### src/rtl/dat_pkg.sv
// Shared types and constants for the DAT transfer sequencer.
package dat_pkg;

    typedef enum logic [2:0] {
        StIdle,
        StWaitRdy,
        StLaunch,
        StWaitDone,
        StNext,
        StAbortWait,
        StFinish
    } state_e;

    localparam logic [1:0] ERR_NONE    = 2'd0;
    localparam logic [1:0] ERR_TIMEOUT = 2'd1;
    localparam logic [1:0] ERR_ABORT   = 2'd2;
    localparam logic [1:0] ERR_BADREQ  = 2'd3;

    // Bits needed to count 0..max_retries inclusive.
    function automatic int unsigned retry_w(input int unsigned max_retries);
        return (max_retries == 0) ? 1 : $clog2(max_retries + 1);
    endfunction

endpackage

### src/rtl/dat_service_ctrl_if.sv
// Host-request, FIFO-status and DAT-engine signals of the transfer sequencer.
interface dat_service_ctrl_if #(
    parameter int unsigned CNT_W = 16
);
    logic             start;
    logic             abort;
    logic             reqWriteRead;
    logic [CNT_W-1:0] reqBlockCount;
    logic [3:0]       reqBlockSize;
    logic [15:0]      reqTimeout;
    logic             reqTimeoutEnable;
    logic             fifoEmpty;
    logic             fifo_full;
    logic             IDLE_out;
    logic             complete;
    logic             timeOutFail;
    logic             newService;
    logic             writeRead;
    logic             multiblock;
    logic [3:0]       blockSize;
    logic [15:0]      timeout;
    logic             timeoutenable;
    logic             busy;
    logic             done;
    logic [1:0]       errorCode;
    logic [CNT_W-1:0] blocksDone;

    modport master (
        output start, abort, reqWriteRead, reqBlockCount, reqBlockSize, reqTimeout,
               reqTimeoutEnable, fifoEmpty, fifo_full, IDLE_out, complete, timeOutFail,
        input  newService, writeRead, multiblock, blockSize, timeout, timeoutenable, busy,
               done, errorCode, blocksDone
    );

    modport slave (
        input  start, abort, reqWriteRead, reqBlockCount, reqBlockSize, reqTimeout,
               reqTimeoutEnable, fifoEmpty, fifo_full, IDLE_out, complete, timeOutFail,
        output newService, writeRead, multiblock, blockSize, timeout, timeoutenable, busy,
               done, errorCode, blocksDone
    );

endinterface

### src/rtl/dat_block_counter.sv
// Remaining-block, completed-block and per-block retry counters for one transfer.
module dat_block_counter
    import dat_pkg::*;
#(
    parameter int unsigned CNT_W       = 16,
    parameter int unsigned MAX_RETRIES = 2
) (
    input  logic             clock,
    input  logic             reset,
    input  logic             load,
    input  logic [CNT_W-1:0] load_count,
    input  logic             block_ok,
    input  logic             retry,
    output logic [CNT_W-1:0] blocks_done,
    output logic             last,
    output logic             exhausted,
    output logic             multi_next
);

    localparam int unsigned       RetryW   = retry_w(MAX_RETRIES);
    localparam logic [CNT_W-1:0]  CntMax   = '1;
    localparam logic [RetryW-1:0] RetryMax = RetryW'(MAX_RETRIES);

    logic [CNT_W-1:0]  remaining_q, remaining_d;
    logic [CNT_W-1:0]  blocks_done_q, blocks_done_d;
    logic [RetryW-1:0] retry_q, retry_d;

    always_comb begin
        remaining_d   = remaining_q;
        blocks_done_d = blocks_done_q;
        retry_d       = retry_q;
        if (load) begin
            remaining_d   = load_count;
            blocks_done_d = '0;
            retry_d       = '0;
        end else if (block_ok) begin
            if (remaining_q != '0) remaining_d = remaining_q - CNT_W'(1);
            if (blocks_done_q != CntMax) blocks_done_d = blocks_done_q + CNT_W'(1);
            retry_d = '0;
        end else if (retry && (retry_q != RetryMax)) begin
            retry_d = retry_q + RetryW'(1);
        end
    end

    always_ff @(posedge clock or negedge reset) begin
        if (!reset) begin
            remaining_q   <= '0;
            blocks_done_q <= '0;
            retry_q       <= '0;
        end else begin
            remaining_q   <= remaining_d;
            blocks_done_q <= blocks_done_d;
            retry_q       <= retry_d;
        end
    end

    assign blocks_done = blocks_done_q;
    assign last        = (remaining_q == '0);
    assign exhausted   = (retry_q >= RetryMax);
    // Lets the owner register multiblock in step with the remaining count.
    assign multi_next  = (remaining_d > CNT_W'(1));

endmodule

### src/rtl/dat_service_ctrl.sv
// Multi-block transfer sequencer: launches one DAT service per block, retries timeouts.
module dat_service_ctrl
    import dat_pkg::*;
#(
    parameter int unsigned CNT_W       = 16,
    parameter int unsigned MAX_RETRIES = 2
) (
    input  logic               clock,
    input  logic               reset,
    dat_service_ctrl_if.slave  bus
);

    state_e      state_q, state_d;
    logic [1:0]  err_q, err_d;
    logic        wr_q;
    logic [3:0]  bs_q;
    logic [15:0] tov_q;
    logic        te_q;
    logic        new_service_q, busy_q, done_q, multiblock_q;
    logic        load, block_ok, retry;
    logic        last, exhausted, multi_next;
    logic        fifo_ready;

    dat_block_counter #(
        .CNT_W       (CNT_W),
        .MAX_RETRIES (MAX_RETRIES)
    ) u_counter (
        .clock       (clock),
        .reset       (reset),
        .load        (load),
        .load_count  (bus.reqBlockCount),
        .block_ok    (block_ok),
        .retry       (retry),
        .blocks_done (bus.blocksDone),
        .last        (last),
        .exhausted   (exhausted),
        .multi_next  (multi_next)
    );

    assign fifo_ready = wr_q ? !bus.fifoEmpty : !bus.fifo_full;

    always_comb begin
        state_d  = state_q;
        err_d    = err_q;
        load     = 1'b0;
        block_ok = 1'b0;
        retry    = 1'b0;
        unique case (state_q)
            StIdle: begin
                if (bus.start) begin
                    load = 1'b1;
                    if (bus.reqBlockCount == '0) begin
                        err_d   = ERR_BADREQ;
                        state_d = StFinish;
                    end else begin
                        err_d   = ERR_NONE;
                        state_d = StWaitRdy;
                    end
                end
            end
            StWaitRdy: if (bus.IDLE_out && fifo_ready) state_d = StLaunch;
            StLaunch:  state_d = StWaitDone;
            StWaitDone: begin
                // Timeout wins over a simultaneous complete.
                if (bus.timeOutFail) begin
                    if (exhausted) begin
                        err_d   = ERR_TIMEOUT;
                        state_d = StFinish;
                    end else begin
                        retry   = 1'b1;
                        state_d = StWaitRdy;
                    end
                end else if (bus.complete) begin
                    block_ok = 1'b1;
                    state_d  = StNext;
                end
            end
            StNext: state_d = last ? StFinish : StWaitRdy;
            StAbortWait: begin
                if (bus.IDLE_out) begin
                    err_d   = ERR_ABORT;
                    state_d = StFinish;
                end
            end
            StFinish: state_d = StIdle;
            default:  state_d = StIdle;
        endcase

        if (bus.abort && (state_q inside {StWaitRdy, StLaunch, StWaitDone, StNext})) begin
            state_d  = StAbortWait;
            err_d    = err_q;
            block_ok = 1'b0;
            retry    = 1'b0;
        end
    end

    // Outputs are registered from the next state so they line up with the state they describe.
    always_ff @(posedge clock or negedge reset) begin
        if (!reset) begin
            state_q       <= StIdle;
            err_q         <= ERR_NONE;
            wr_q          <= 1'b0;
            bs_q          <= '0;
            tov_q         <= '0;
            te_q          <= 1'b0;
            new_service_q <= 1'b0;
            busy_q        <= 1'b0;
            done_q        <= 1'b0;
            multiblock_q  <= 1'b0;
        end else begin
            state_q <= state_d;
            err_q   <= err_d;
            if (load) begin
                wr_q  <= bus.reqWriteRead;
                bs_q  <= bus.reqBlockSize;
                tov_q <= bus.reqTimeout;
                te_q  <= bus.reqTimeoutEnable;
            end
            new_service_q <= (state_d == StLaunch);
            busy_q        <= (state_d != StIdle);
            done_q        <= (state_d == StFinish);
            multiblock_q  <= (state_d != StIdle) && multi_next;
        end
    end

    assign bus.newService    = new_service_q;
    assign bus.writeRead     = wr_q;
    assign bus.blockSize     = bs_q;
    assign bus.timeout       = tov_q;
    assign bus.timeoutenable = te_q;
    assign bus.busy          = busy_q;
    assign bus.done          = done_q;
    assign bus.multiblock    = multiblock_q;
    assign bus.errorCode     = err_q;

endmodule

### src/flat_wrapper.sv
// flat-port wrapper written by rule: the top's interface ports become plain ports
module dat_service_ctrl_flat import dat_pkg::*;
#(
    parameter int unsigned CNT_W       = 16,
    parameter int unsigned MAX_RETRIES = 2
)
  (clock, reset, bus_start, bus_abort, bus_reqWriteRead, bus_reqBlockCount, bus_reqBlockSize, bus_reqTimeout, bus_reqTimeoutEnable, bus_fifoEmpty, bus_fifo_full, bus_IDLE_out, bus_complete, bus_timeOutFail, bus_newService, bus_writeRead, bus_multiblock, bus_blockSize, bus_timeout, bus_timeoutenable, bus_busy, bus_done, bus_errorCode, bus_blocksDone);
  dat_service_ctrl_if #(.CNT_W(CNT_W)) bus_i ();
  input  logic clock;
  input  logic reset;
  input wire logic [$bits(bus_i.start)-1:0] bus_start;
  input wire logic [$bits(bus_i.abort)-1:0] bus_abort;
  input wire logic [$bits(bus_i.reqWriteRead)-1:0] bus_reqWriteRead;
  input wire logic [$bits(bus_i.reqBlockCount)-1:0] bus_reqBlockCount;
  input wire logic [$bits(bus_i.reqBlockSize)-1:0] bus_reqBlockSize;
  input wire logic [$bits(bus_i.reqTimeout)-1:0] bus_reqTimeout;
  input wire logic [$bits(bus_i.reqTimeoutEnable)-1:0] bus_reqTimeoutEnable;
  input wire logic [$bits(bus_i.fifoEmpty)-1:0] bus_fifoEmpty;
  input wire logic [$bits(bus_i.fifo_full)-1:0] bus_fifo_full;
  input wire logic [$bits(bus_i.IDLE_out)-1:0] bus_IDLE_out;
  input wire logic [$bits(bus_i.complete)-1:0] bus_complete;
  input wire logic [$bits(bus_i.timeOutFail)-1:0] bus_timeOutFail;
  output wire logic [$bits(bus_i.newService)-1:0] bus_newService;
  output wire logic [$bits(bus_i.writeRead)-1:0] bus_writeRead;
  output wire logic [$bits(bus_i.multiblock)-1:0] bus_multiblock;
  output wire logic [$bits(bus_i.blockSize)-1:0] bus_blockSize;
  output wire logic [$bits(bus_i.timeout)-1:0] bus_timeout;
  output wire logic [$bits(bus_i.timeoutenable)-1:0] bus_timeoutenable;
  output wire logic [$bits(bus_i.busy)-1:0] bus_busy;
  output wire logic [$bits(bus_i.done)-1:0] bus_done;
  output wire logic [$bits(bus_i.errorCode)-1:0] bus_errorCode;
  output wire logic [$bits(bus_i.blocksDone)-1:0] bus_blocksDone;
  assign bus_i.start = bus_start;
  assign bus_i.abort = bus_abort;
  assign bus_i.reqWriteRead = bus_reqWriteRead;
  assign bus_i.reqBlockCount = bus_reqBlockCount;
  assign bus_i.reqBlockSize = bus_reqBlockSize;
  assign bus_i.reqTimeout = bus_reqTimeout;
  assign bus_i.reqTimeoutEnable = bus_reqTimeoutEnable;
  assign bus_i.fifoEmpty = bus_fifoEmpty;
  assign bus_i.fifo_full = bus_fifo_full;
  assign bus_i.IDLE_out = bus_IDLE_out;
  assign bus_i.complete = bus_complete;
  assign bus_i.timeOutFail = bus_timeOutFail;
  assign bus_newService = bus_i.newService;
  assign bus_writeRead = bus_i.writeRead;
  assign bus_multiblock = bus_i.multiblock;
  assign bus_blockSize = bus_i.blockSize;
  assign bus_timeout = bus_i.timeout;
  assign bus_timeoutenable = bus_i.timeoutenable;
  assign bus_busy = bus_i.busy;
  assign bus_done = bus_i.done;
  assign bus_errorCode = bus_i.errorCode;
  assign bus_blocksDone = bus_i.blocksDone;
  dat_service_ctrl #(.CNT_W(CNT_W), .MAX_RETRIES(MAX_RETRIES)) u_core (.clock(clock), .reset(reset), .bus(bus_i));
endmodule
### config.mk
export PLATFORM = asap7
export DESIGN_NAME = dat_service_ctrl_flat
export DESIGN_NICKNAME = d
export VERILOG_FILES = /design/src/rtl/dat_pkg.sv /design/src/rtl/dat_service_ctrl_if.sv /design/src/rtl/dat_block_counter.sv /design/src/rtl/dat_service_ctrl.sv /design/src/flat_wrapper.sv
export SDC_FILE = /design/constraint.sdc
export NUM_CORES = 1
export LEC_CHECK = 0
export ABC_CLOCK_PERIOD_IN_PS = 400
export BUFFER_PORTS_ARGS = -buffer_cell BUFx3_ASAP7_75t_R
export CORE_ASPECT_RATIO = 0.75
export CORE_MARGIN = 1.5
export CORE_UTILIZATION = 45
export CORNER = TC
export CTS_BUF_LIST = BUFx4_ASAP7_75t_R
export DETAILED_ROUTE_END_ITERATION = 7
export PLACE_DENSITY_LB_ADDON = 0.3
export SKIP_CTS_REPAIR_TIMING = 1
export SYNTH_ARGS = -nofsm -noshare
export SYNTH_HDL_FRONTEND = slang
export SYNTH_SLANG_ARGS = --single-unit
### constraint.sdc
# times in ps, capacitances in fF
create_clock -name clock -period 400 [get_ports clock]
set_input_delay 20 -clock clock [delete_from_list [all_inputs] [get_ports clock]]
set_output_delay 20 -clock clock [all_outputs]
set_load 1 [all_outputs]
==> impl_results.md, run 1 <==
* H-tree levels at 3
* Antenna cell count at 0
* Post-synthesis sequential area ratio at 43.4%
* CP max stage delay at 78 ps
* Share of post-route cells with drive strength above 1 at 36.9%
* Die Area at 203 sq um
* Kind of critical path: reg2reg
* Tmin final at 372 ps
* Largest net degree at the start of global routing at 66
* Crit. End Element: flop
* Worst EP required at 458 ps
* Reg2Reg Depth at 8
* Vias in the first global route at 4,234
* Ys flop type: DFFASRHQNx1
* Clk Latency, worst-skew pair at 63 ps
* CTS tree: done
* Grt ovf at 0
* Die height at 12.7 um
* Fmax at 2.69 GHz
* Starting Density at 46.5%
* Commonest non-fill, non-tap cells in the layout: 105 x BUFx3, 80 x INVx1, 65 x DFFASRHQNx1, 65 x TIEHIx1, 53 x AO21x1
* Pwr per Cell Area at 11,800 mW/mm^2
* Max VDD drop at 2.91 mV
* Initial DRC Count at 111
* Outcome: finished with violations
* CTS Sinks at 65
* Asr flop ratio synth at 100%
* Setup TNS at 0 ps
* Distinct cells, synth at 33
* Vias per inst at 6.67
* CP bufs+invs at 1
* Slew Viols, Final at 0
* Worst reg2reg path startpoint: u_core.state_q[0]
* R2R Path End: u_core.bus.multiblock
* Drt first pass iters at 4
* Critical Path Most Common Cell: AND5x1
* WP depth at 8
* Failing checks: hold timing
* Total GRT Usage at 7.90%
* Worst slew margin at 33.0%
* Cell Area, Synth at 56.7 sq um
* Delay-heaviest family, CP: simple AND/OR/NAND/NOR gates
* CP Launch Type: flop
* # IOs at 91
* Skew final at 4.38 ps
* First-pass GRT wire length at 2.12 mm
* CP max FO at 11
* Worst-path clk slew at 22 ps
* Smallest hold slack at -2.18 ps
* Gate Count Post-Synth at 427
* Die width at 16.0 um
* Overall routed net length at 1.33 mm
* Register bit total from synthesis at 65
* Hold crit path type: in2async
* Core Area at 122 sq um
* IO buf count at 90
* TritonCTS Buffers at 9
* Top cells by area, synth: DFFASRHQNx1 43%, AO21x1 8.2%, INVx1 6.2%
* Yosys warning count at 1
* Share of the synthesized area in the top cell type at 43.4%
* Vias post-DR at 4,681
* DP HPWL at 1.01 mm
* Most common cell after layout, fill and taps aside: BUFx3
* # setup viols final at 0
* Max clock buf depth at 2
* CP arrival at 430 ps
* Leading area contributor after synthesis: DFFASRHQNx1
* Drt drc at 0
* Slowest cell on crit path: AND5x1
* Cell Chain, Critical Path: BUFx3 > NOR2x1 > AND5x1 > AND5x1 > XNOR2x2 > AO21x1 > OR4x1 > OA21x2
* Static leakage at 56.0 nW
* Final hold vios at 1
* R2R Setup Slk at 28 ps
* Clk root buf: BUFx4
* Area delta synth->final at 29.5%
* GPL Wtd Cong at 0.548
* Core Rows at 35
* DR WL/cell at 1.90 um
* Critical Path Start: u_core.state_q[0]
* RSZ-0062 raised after global routing: no
* Final worst path period share at 93.0%
* Max Cap Violations at 0
* Setup crit end: u_core.bus.multiblock
* Final ANT Viol Nets at 0
* Average instance area after synthesis at 0.133 sq um
* Slew @ Worst Pin at 214 ps
* Fin nets at 675
[metal layers]
metal | vias up | GRT usage (%) | wire [um]
M7 | - | 0 | 0
M6 | 0 | 0 | 0
M5 | 0 | 2.56 | 62
M4 | 68 | 3.03 | 141
M3 | 321 | 15.3 | 621
M2 | 2495 | 17.8 | 509
M1 | 1797 | - | -
[cells in the mapped netlist, types with 8 or more instances]
library cell / count
NOR2x1: 9
AND2x2: 37
OR4x1: 14
AND4x1: 14
OR5x1: 9
BUFx2: 19
AO21x1: 53
INVx1: 80
NAND2x1: 15
AND5x1: 8
AND3x1: 21
OR3x1: 18
DFFASRHQNx1: 65
OA21x2: 8
[state kept, by name, indices dropped and copies added (netlist names)]
name and count:
u_core.bus.newService 1, u_core.bus.errorCode 2, u_core.bus.busy 1, u_core.state_q 3, u_core.bus.timeout 16, u_core.u_counter.remaining_q 16
u_core.bus.done 1, u_core.bus.timeoutenable 1, u_core.u_counter.retry_q 2, u_core.bus.writeRead 1, u_core.bus.blockSize 4, u_core.bus.multiblock 1
u_core.u_counter.blocks_done 16
[where the power goes]
group	leakage (nW)	total, mW	switching, mW	internal (mW)
Clock	1.53	0.118	0.0715	0.0462
Combinational	43.8	0.442	0.216	0.225
Sequential	10.6	0.310	0.0485	0.261
[through the flow]
stage	util (%)	instances	power [mW]	cell area, sq um	setup WS, ps
after floorplan	-	491	0.637	59.5	33.0
after global placement	56.6	644	0.742	69.0	39.7
after detailed placement	56.6	644	0.749	69.0	34.8
after CTS	57.7	659	0.866	70.3	31.3
after global routing	60.3	702	0.904	73.5	14.7
final	60.3	702	0.869	73.5	28.0
[layout make-up]
class | instances | area [sq um]
clock buffers | 9 | 0.919
clock inverters | 6 | 0.437
fillers | 679 | 48.5
inverters | 80 | 3.50
multi-input cells | 258 | 26.6
flip-flops and latches | 65 | 24.6
well taps | 70 | 2.04
tie cells | 65 | 2.84
repair buffers | 149 | 12.5
[worst min-delay path by stage]
stage	slack [ps]	cells after the start	end
2_1_floorplan	-1	0	u_core.bus.blockSize[0]
3_3_place_gp	46	2	u_core.bus.timeout[10]
3_5_place_dp	46	2	u_core.bus.timeout[10]
4_1_cts	-24	2	u_core.u_counter.remaining_q[0]
5_1_grt	0.02	4	u_core.u_counter.remaining_q[5]
6_report	-2	2	u_core.u_counter.blocks_done[8]
[kinds of logic after synthesis]
kind of cell	after synthesis	share of synthesized area, %
and+or+nand+nor	154	25.9
xor gates and xnor gates	8	2.26
other	1	0.0771
AOI/OAI and AO/OA	96	18.8
DFF	65	43.4
buffers and inverters	103	9.53
No activity file was read; power rests on OpenSTA's default activity.
==> run 2: changes to the inputs <==
==> constraint.sdc (replaced) <==
# times in ps, capacitances in fF
create_clock -name clock -period 400 [get_ports clock]
set_input_delay 0 -clock clock [delete_from_list [all_inputs] [get_ports clock]]
set_output_delay 0 -clock clock [all_outputs]
set_load 1 [all_outputs]
==> run 2 against run 1 <==
  * First-iteration DRC count shrank 1.8%
  * The run now ends clean
  * Combinational power grew 3%
  * Maximum frequency down 0.75%
==> impl_results.md, run 2 (synthesis gave the netlist of run 1 again) <==
* DP HPWL at 1.01 mm
* Total GRT Usage at 7.90%
* Slew @ Worst Pin at 187 ps
* Most used routing layer: M2
* First-pass GRT wire length at 2.12 mm
* Final ANT Viol Nets at 0
* Share of power burned in the clock network at 13.3%
* M2 usage at 17.8%
* Fin area at 77.1 sq um
* Cell Area, Placed at 69.0 sq um
* Net Sw Frac at 38.6%
* Commonest non-fill, non-tap cells in the layout: 105 x BUFx3, 92 x BUFx2, 80 x INVx1, 65 x DFFASRHQNx1, 65 x TIEHIx1
* TritonCTS Buffers at 9
* Die Area at 203 sq um
* CP arrival at 432 ps
* Vias per inst at 6.63
* Largest net degree at the start of global routing at 66
* Final Util at 63.2%
* CP max FO at 11
* Total power at 0.885 mW
* RSZ-0062 raised after global routing: no
* Hold_sp: bus_reqWriteRead
* Drt drc at 0
* DR WL/cell at 1.85 um
* Kind of critical path: reg2reg
* Max clock buf depth at 2
* Static leakage at 59.5 nW
* P_sw at 0.342 mW
* CP Launch Type: flop
* Vias post-DR at 4,980
* Skew final at 4.46 ps
* # setup viols final at 0
* Hold path depth at 5
* Area delta synth->final at 35.8%
* Max VDD drop at 2.93 mV
* Max Cap Violations at 0
* Reg power frac at 35.0%
* Crit. End Element: flop
* # IOs at 91
* H-tree levels at 3
* Final worst path period share at 93.7%
* Pre-CTS WS at 34.8 ps
* Drt first pass iters at 4
* Initial DRC Count at 109
* Fin nets at 724
* CTS Sinks at 65
* GPL Wtd Cong at 0.548
* Most common cell after layout, fill and taps aside: BUFx3
* Worst slew margin at 41.6%
* Tmin final at 375 ps
* Grt ovf at 0
* Grt M3 use at 15.3%
* Core Rows at 35
* Combinational Power Share at 51.6%
* Pwr per Cell Area at 11,500 mW/mm^2
* IO buf count at 90
* Final hold vios at 0
* Slew Viols, Final at 0
* Setup TNS at 0 ps
* Final Worst Setup Slack at 25.2 ps
* Core Area at 122 sq um
* R2R Setup Slk at 25 ps
* Share of post-route cells with drive strength above 1 at 41.4%
* Critical Path Start: u_core.state_q[0]
* Clk Latency, worst-skew pair at 63 ps
* Internal Pwr Total at 0.543 mW
* Clk root buf: BUFx4
* Die height at 12.7 um
* Outcome: completed
* Worst reg2reg path startpoint: u_core.state_q[0]
* Worst EP required at 457 ps
* Vias in the first global route at 4,234
* Antenna cell count at 0
* Die width at 16.0 um
* Fmax at 2.67 GHz
* Worst-path clk slew at 22 ps
* Reg2Reg Depth at 8
* M4 Track Usage GR at 3.03%
* Starting Density at 46.5%
* Hold crit path type: in2reg
* CTS tree: done
* Overall routed net length at 1.39 mm
-- run 2: changes by cell type in the layout (fill, tap and decap cells not counted), sizes merged --
cell	change
BUF	+49
-- run 2: final timing paths --
path	to
setup reg to reg	u_core.bus.multiblock
hold reg to reg	u_core.bus.errorCode[1]
hold / removal	u_core.bus.writeRead
min in group asynchronous	u_core.u_counter.blocks_done[6]
max in group asynchronous	u_core.bus.timeout[5]
setup / recovery	u_core.bus.multiblock
-- run 2: cell type report --
| type | count | area, sq um |
|---|---|---|
| Fill cell | 677 | 44.9 |
| Multi-Input combinational cell | 258 | 26.6 |
| Sequential cell | 65 | 24.6 |
| Timing Repair Buffer | 198 | 16.0 |
| Inverter | 80 | 3.50 |
| Tie cell | 65 | 2.84 |
| Tap cell | 70 | 2.04 |
| Clock buffer | 9 | 0.919 |
| Clock inverter | 6 | 0.437 |
-- run 2: worst max-delay path, stage by stage (launching register included) --
cell         delay [ps]
DFFASRHQNx1          60
BUFx3                30
NOR2x1               20
AND5x1               57
AND5x1               45
AO221x1              36
OR5x1                54
OR4x1                40
OA21x2               24
-- run 2: metrics by stage --
stage                     hold slack [ps]  cells
after global routing                 1.47    751
after detailed placement             26.2    644
final                                4.72    751
after CTS                           -44.4    659
after floorplan                     -21.2    491
after global placement               26.1    644
-- run 2: per-layer routing --
layer  up-vias  part of all wire (%)  routed length [um]
M7           -                     0                   0
M6           0                     0                   0
M5           0                   4.3                  60
M4          67                    11                 151
M3         343                    48                 666
M2        2675                    37                 514
M1        1895                     -                   -
-- run 2: power by group through the flow --
stage	sequential [mW]	combinational, mW	clock [mW]
floorplan	0.312	0.326	0
CTS	0.310	0.437	0.120
finish	0.310	0.457	0.118
global route	0.314	0.480	0.125
detailed placement	0.315	0.434	0
global placement	0.313	0.429	0
==> run 3: changes to the inputs <==
Settings changed: SLEW_MARGIN from default to 20, SYNTH_HIERARCHICAL from default to 1, SYNTH_MINIMUM_KEEP_SIZE from default to 0.
==> run 3 against run 2 <==
  * Power increased by 4.8%
  * Final area increased by 5.3%
  * Clock skew decreased by 0.29 ps
  * Non-clock buffer count is 31 higher
  * Worst hold slack worse by 3.2 ps
  * Clock power up 7%
  * First-iteration DRC count down 20%
  * Global-route usage is essentially flat
  * Die area rose by 2.3%
  * Area after synthesis up 2.9%
  * Synthesized cell count increased by 0.70%
  * Sequential power about the same
==> impl_results.md, run 3 <==
* First-pass GRT wire length at 2.16 mm
* CP Launch Type: flop
* R2R Setup Slk at 8 ps
* Post-synthesis sequential area ratio at 42.2%
* IO buf count at 90
* CP bufs+invs at 4
* Average instance area after synthesis at 0.136 sq um
* Overall routed net length at 1.48 mm
* CP arrival at 451 ps
* Skew final at 4.17 ps
* CP max stage delay at 64 ps
* Most common cell after layout, fill and taps aside: BUFx3
* Final hold vios at 0
* Reg area at 24.6 sq um
* Max VDD drop at 3.50 mV
* Commonest non-fill, non-tap cells in the layout: 119 x BUFx3, 105 x BUFx2, 65 x DFFASRHQNx1, 65 x TIEHIx1, 60 x INVx1
* Die width at 16.2 um
* Kind of critical path: reg2reg
* Ys flop type: DFFASRHQNx1
* CP max FO at 15
* M4 Track Usage GR at 2.81%
* Most used routing layer: M2
* Pwr per Cell Area at 11,400 mW/mm^2
* Cell Chain, Critical Path: BUFx3 > AND3x2 > NAND2x2 > INVx4 > INVx2 > BUFx6f > OA22x2 > OA211x2 > OR5x1 > OR4x1 > OA31x2
* Static leakage at 66.7 nW
* Leading area contributor after synthesis: DFFASRHQNx1
* Max Cap Violations at 0
* Starting Density at 45.8%
* Core Area at 128 sq um
* Delay-heaviest family, CP: simple AND/OR/NAND/NOR gates
* Grt ovf at 0
* Core Rows at 36
* Fmax at 2.55 GHz
* Initial DRC Count at 87
* Vias post-DR at 5,206
* Grt M3 use at 15.0%
* Clk Latency, worst-skew pair at 63 ps
* Largest net degree at the start of global routing at 66
* Distinct cells, synth at 42
* Die height at 12.9 um
* Clk root buf: BUFx4
* Yosys warning count at 34
* DR WL/cell at 1.89 um
* H-tree levels at 3
* Fill cell count at 665
* Drt first pass iters at 4
* Top cells by area, synth: DFFASRHQNx1 42%, AND3x1 5.5%, AO21x1 5.5%
* Slowest cell on crit path: DFFASRHQNx1
* Total power at 0.927 mW
* Area delta synth->final at 39.0%
* Max clock buf depth at 2
* # setup viols final at 0
* CTS tree: done
* Gate Count Post-Synth at 430
* Cell Area, Synth at 58.4 sq um
* Outcome: completed
* Worst EP required at 459 ps
* DP HPWL at 1.02 mm
* Final worst path period share at 97.9%
* Hold crit path type: in2reg
* CTS Sinks at 65
* Fin nets at 751
* Setup TNS at 0 ps
* Slew Viols, Final at 0
* Share of the synthesized area in the top cell type at 42.2%
* Antenna cell count at 0
* M2 usage at 18.6%
* Share of post-route cells with drive strength above 1 at 45.0%
* GPL Wtd Cong at 0.551
* Crit. End Element: flop
* Vias per inst at 6.67
* Vias in the first global route at 4,365
* Tmin final at 392 ps
* TritonCTS Buffers at 9
* Drt drc at 0
* # IOs at 91
* Asr flop ratio synth at 100%
* Total GRT Usage at 7.91%
* RSZ-0062 raised after global routing: no
* Final ANT Viol Nets at 0
* Worst slew margin at 40.2%
* Commonest cells in the netlist: 65 x DFFASRHQNx1, 61 x INVx1, 37 x AND3x1, 37 x AO21x1, 22 x NAND2x1
* Register bit total from synthesis at 65
* Die Area at 208 sq um
* Multi-input logic area at 28.4 sq um
* Most frequent cell after synthesis: DFFASRHQNx1
* Slew @ Worst Pin at 191 ps
* Worst-path clk slew at 23 ps
==> run 3: final timing paths <==
path                                              start                         endpoint  cells past startpoint
max in group asynchronous                         reset          u_core/bus.errorCode[0]                      5
worst min-delay path                  bus_reqTimeout[1]            u_core/bus.timeout[1]                      5
worst min register to register  u_core/bus.errorCode[1]          u_core/bus.errorCode[1]                      1
worst max-delay path                  u_core/state_q[1]            u_core/bus.multiblock                     11
min in group asynchronous                         reset  u_core/u_counter/blocks_done[3]                      5
worst max register to register        u_core/state_q[1]            u_core/bus.multiblock                     11
==> run 3: cells by family after synthesis <==
group	share of synthesized area (%)
simple gates	28.8
other cells	0.150
flops	42.2
buf+inv	9.24
compound gates	18.7
xor+xnor	0.849
==> run 3: worst register-to-register path, stage by stage, from the launching register on <==
cell and delay [ps]:
DFFASRHQNx1 64, BUFx3 29, AND3x2 37, NAND2x2 14, INVx4 10, INVx2 22
BUFx6f 33, OA22x2 29, OA211x2 39, OR5x1 48, OR4x1 37, OA31x2 27
==> run 3: routing by layer <==
layer	share of wire, %	wire length [um]	vias to the layer above
M1	-	-	1965
M2	36	529	2821
M3	50	731	352
M4	11	161	68
M5	3.5	52	0
M6	0	0	0
M7	0	0	-
==> run 3: stage by stage <==
step / setup WS [ps] / std cells / cell area (sq um) / utilization, % / hold slack, ps
after floorplan: -55.0 / 493 / 61.5 / - / -21.2
after global placement: 6.81 / 660 / 71.9 / 56.4 / 24.4
after detailed placement: 1.41 / 660 / 71.9 / 56.4 / 24.1
after CTS: -1.16 / 676 / 73.4 / 57.5 / -46.3
after global routing: 1.38 / 781 / 81.2 / 63.6 / 0.319
final: 8.48 / 781 / 81.2 / 63.6 / 1.52
==> run 3: power by group <==
part	total [mW]	switching (mW)	leakage, nW	internal [mW]
Clock	0.126	0.0776	1.71	0.0482
Sequential	0.312	0.0440	10.8	0.268
Combinational	0.489	0.239	54.1	0.250
Total	0.927	0.361	66.7	0.567
==> run 3: final cells by class <==
type                    instances  area share (%)
inverters                      64            3.57
clock buffers                   9            1.13
clock inverters                 7           0.701
flip-flops and latches         65            30.4
multi-input cells             270            35.0
well taps                      72            2.59
tie cells                      65            3.50
repair buffers                229            23.2
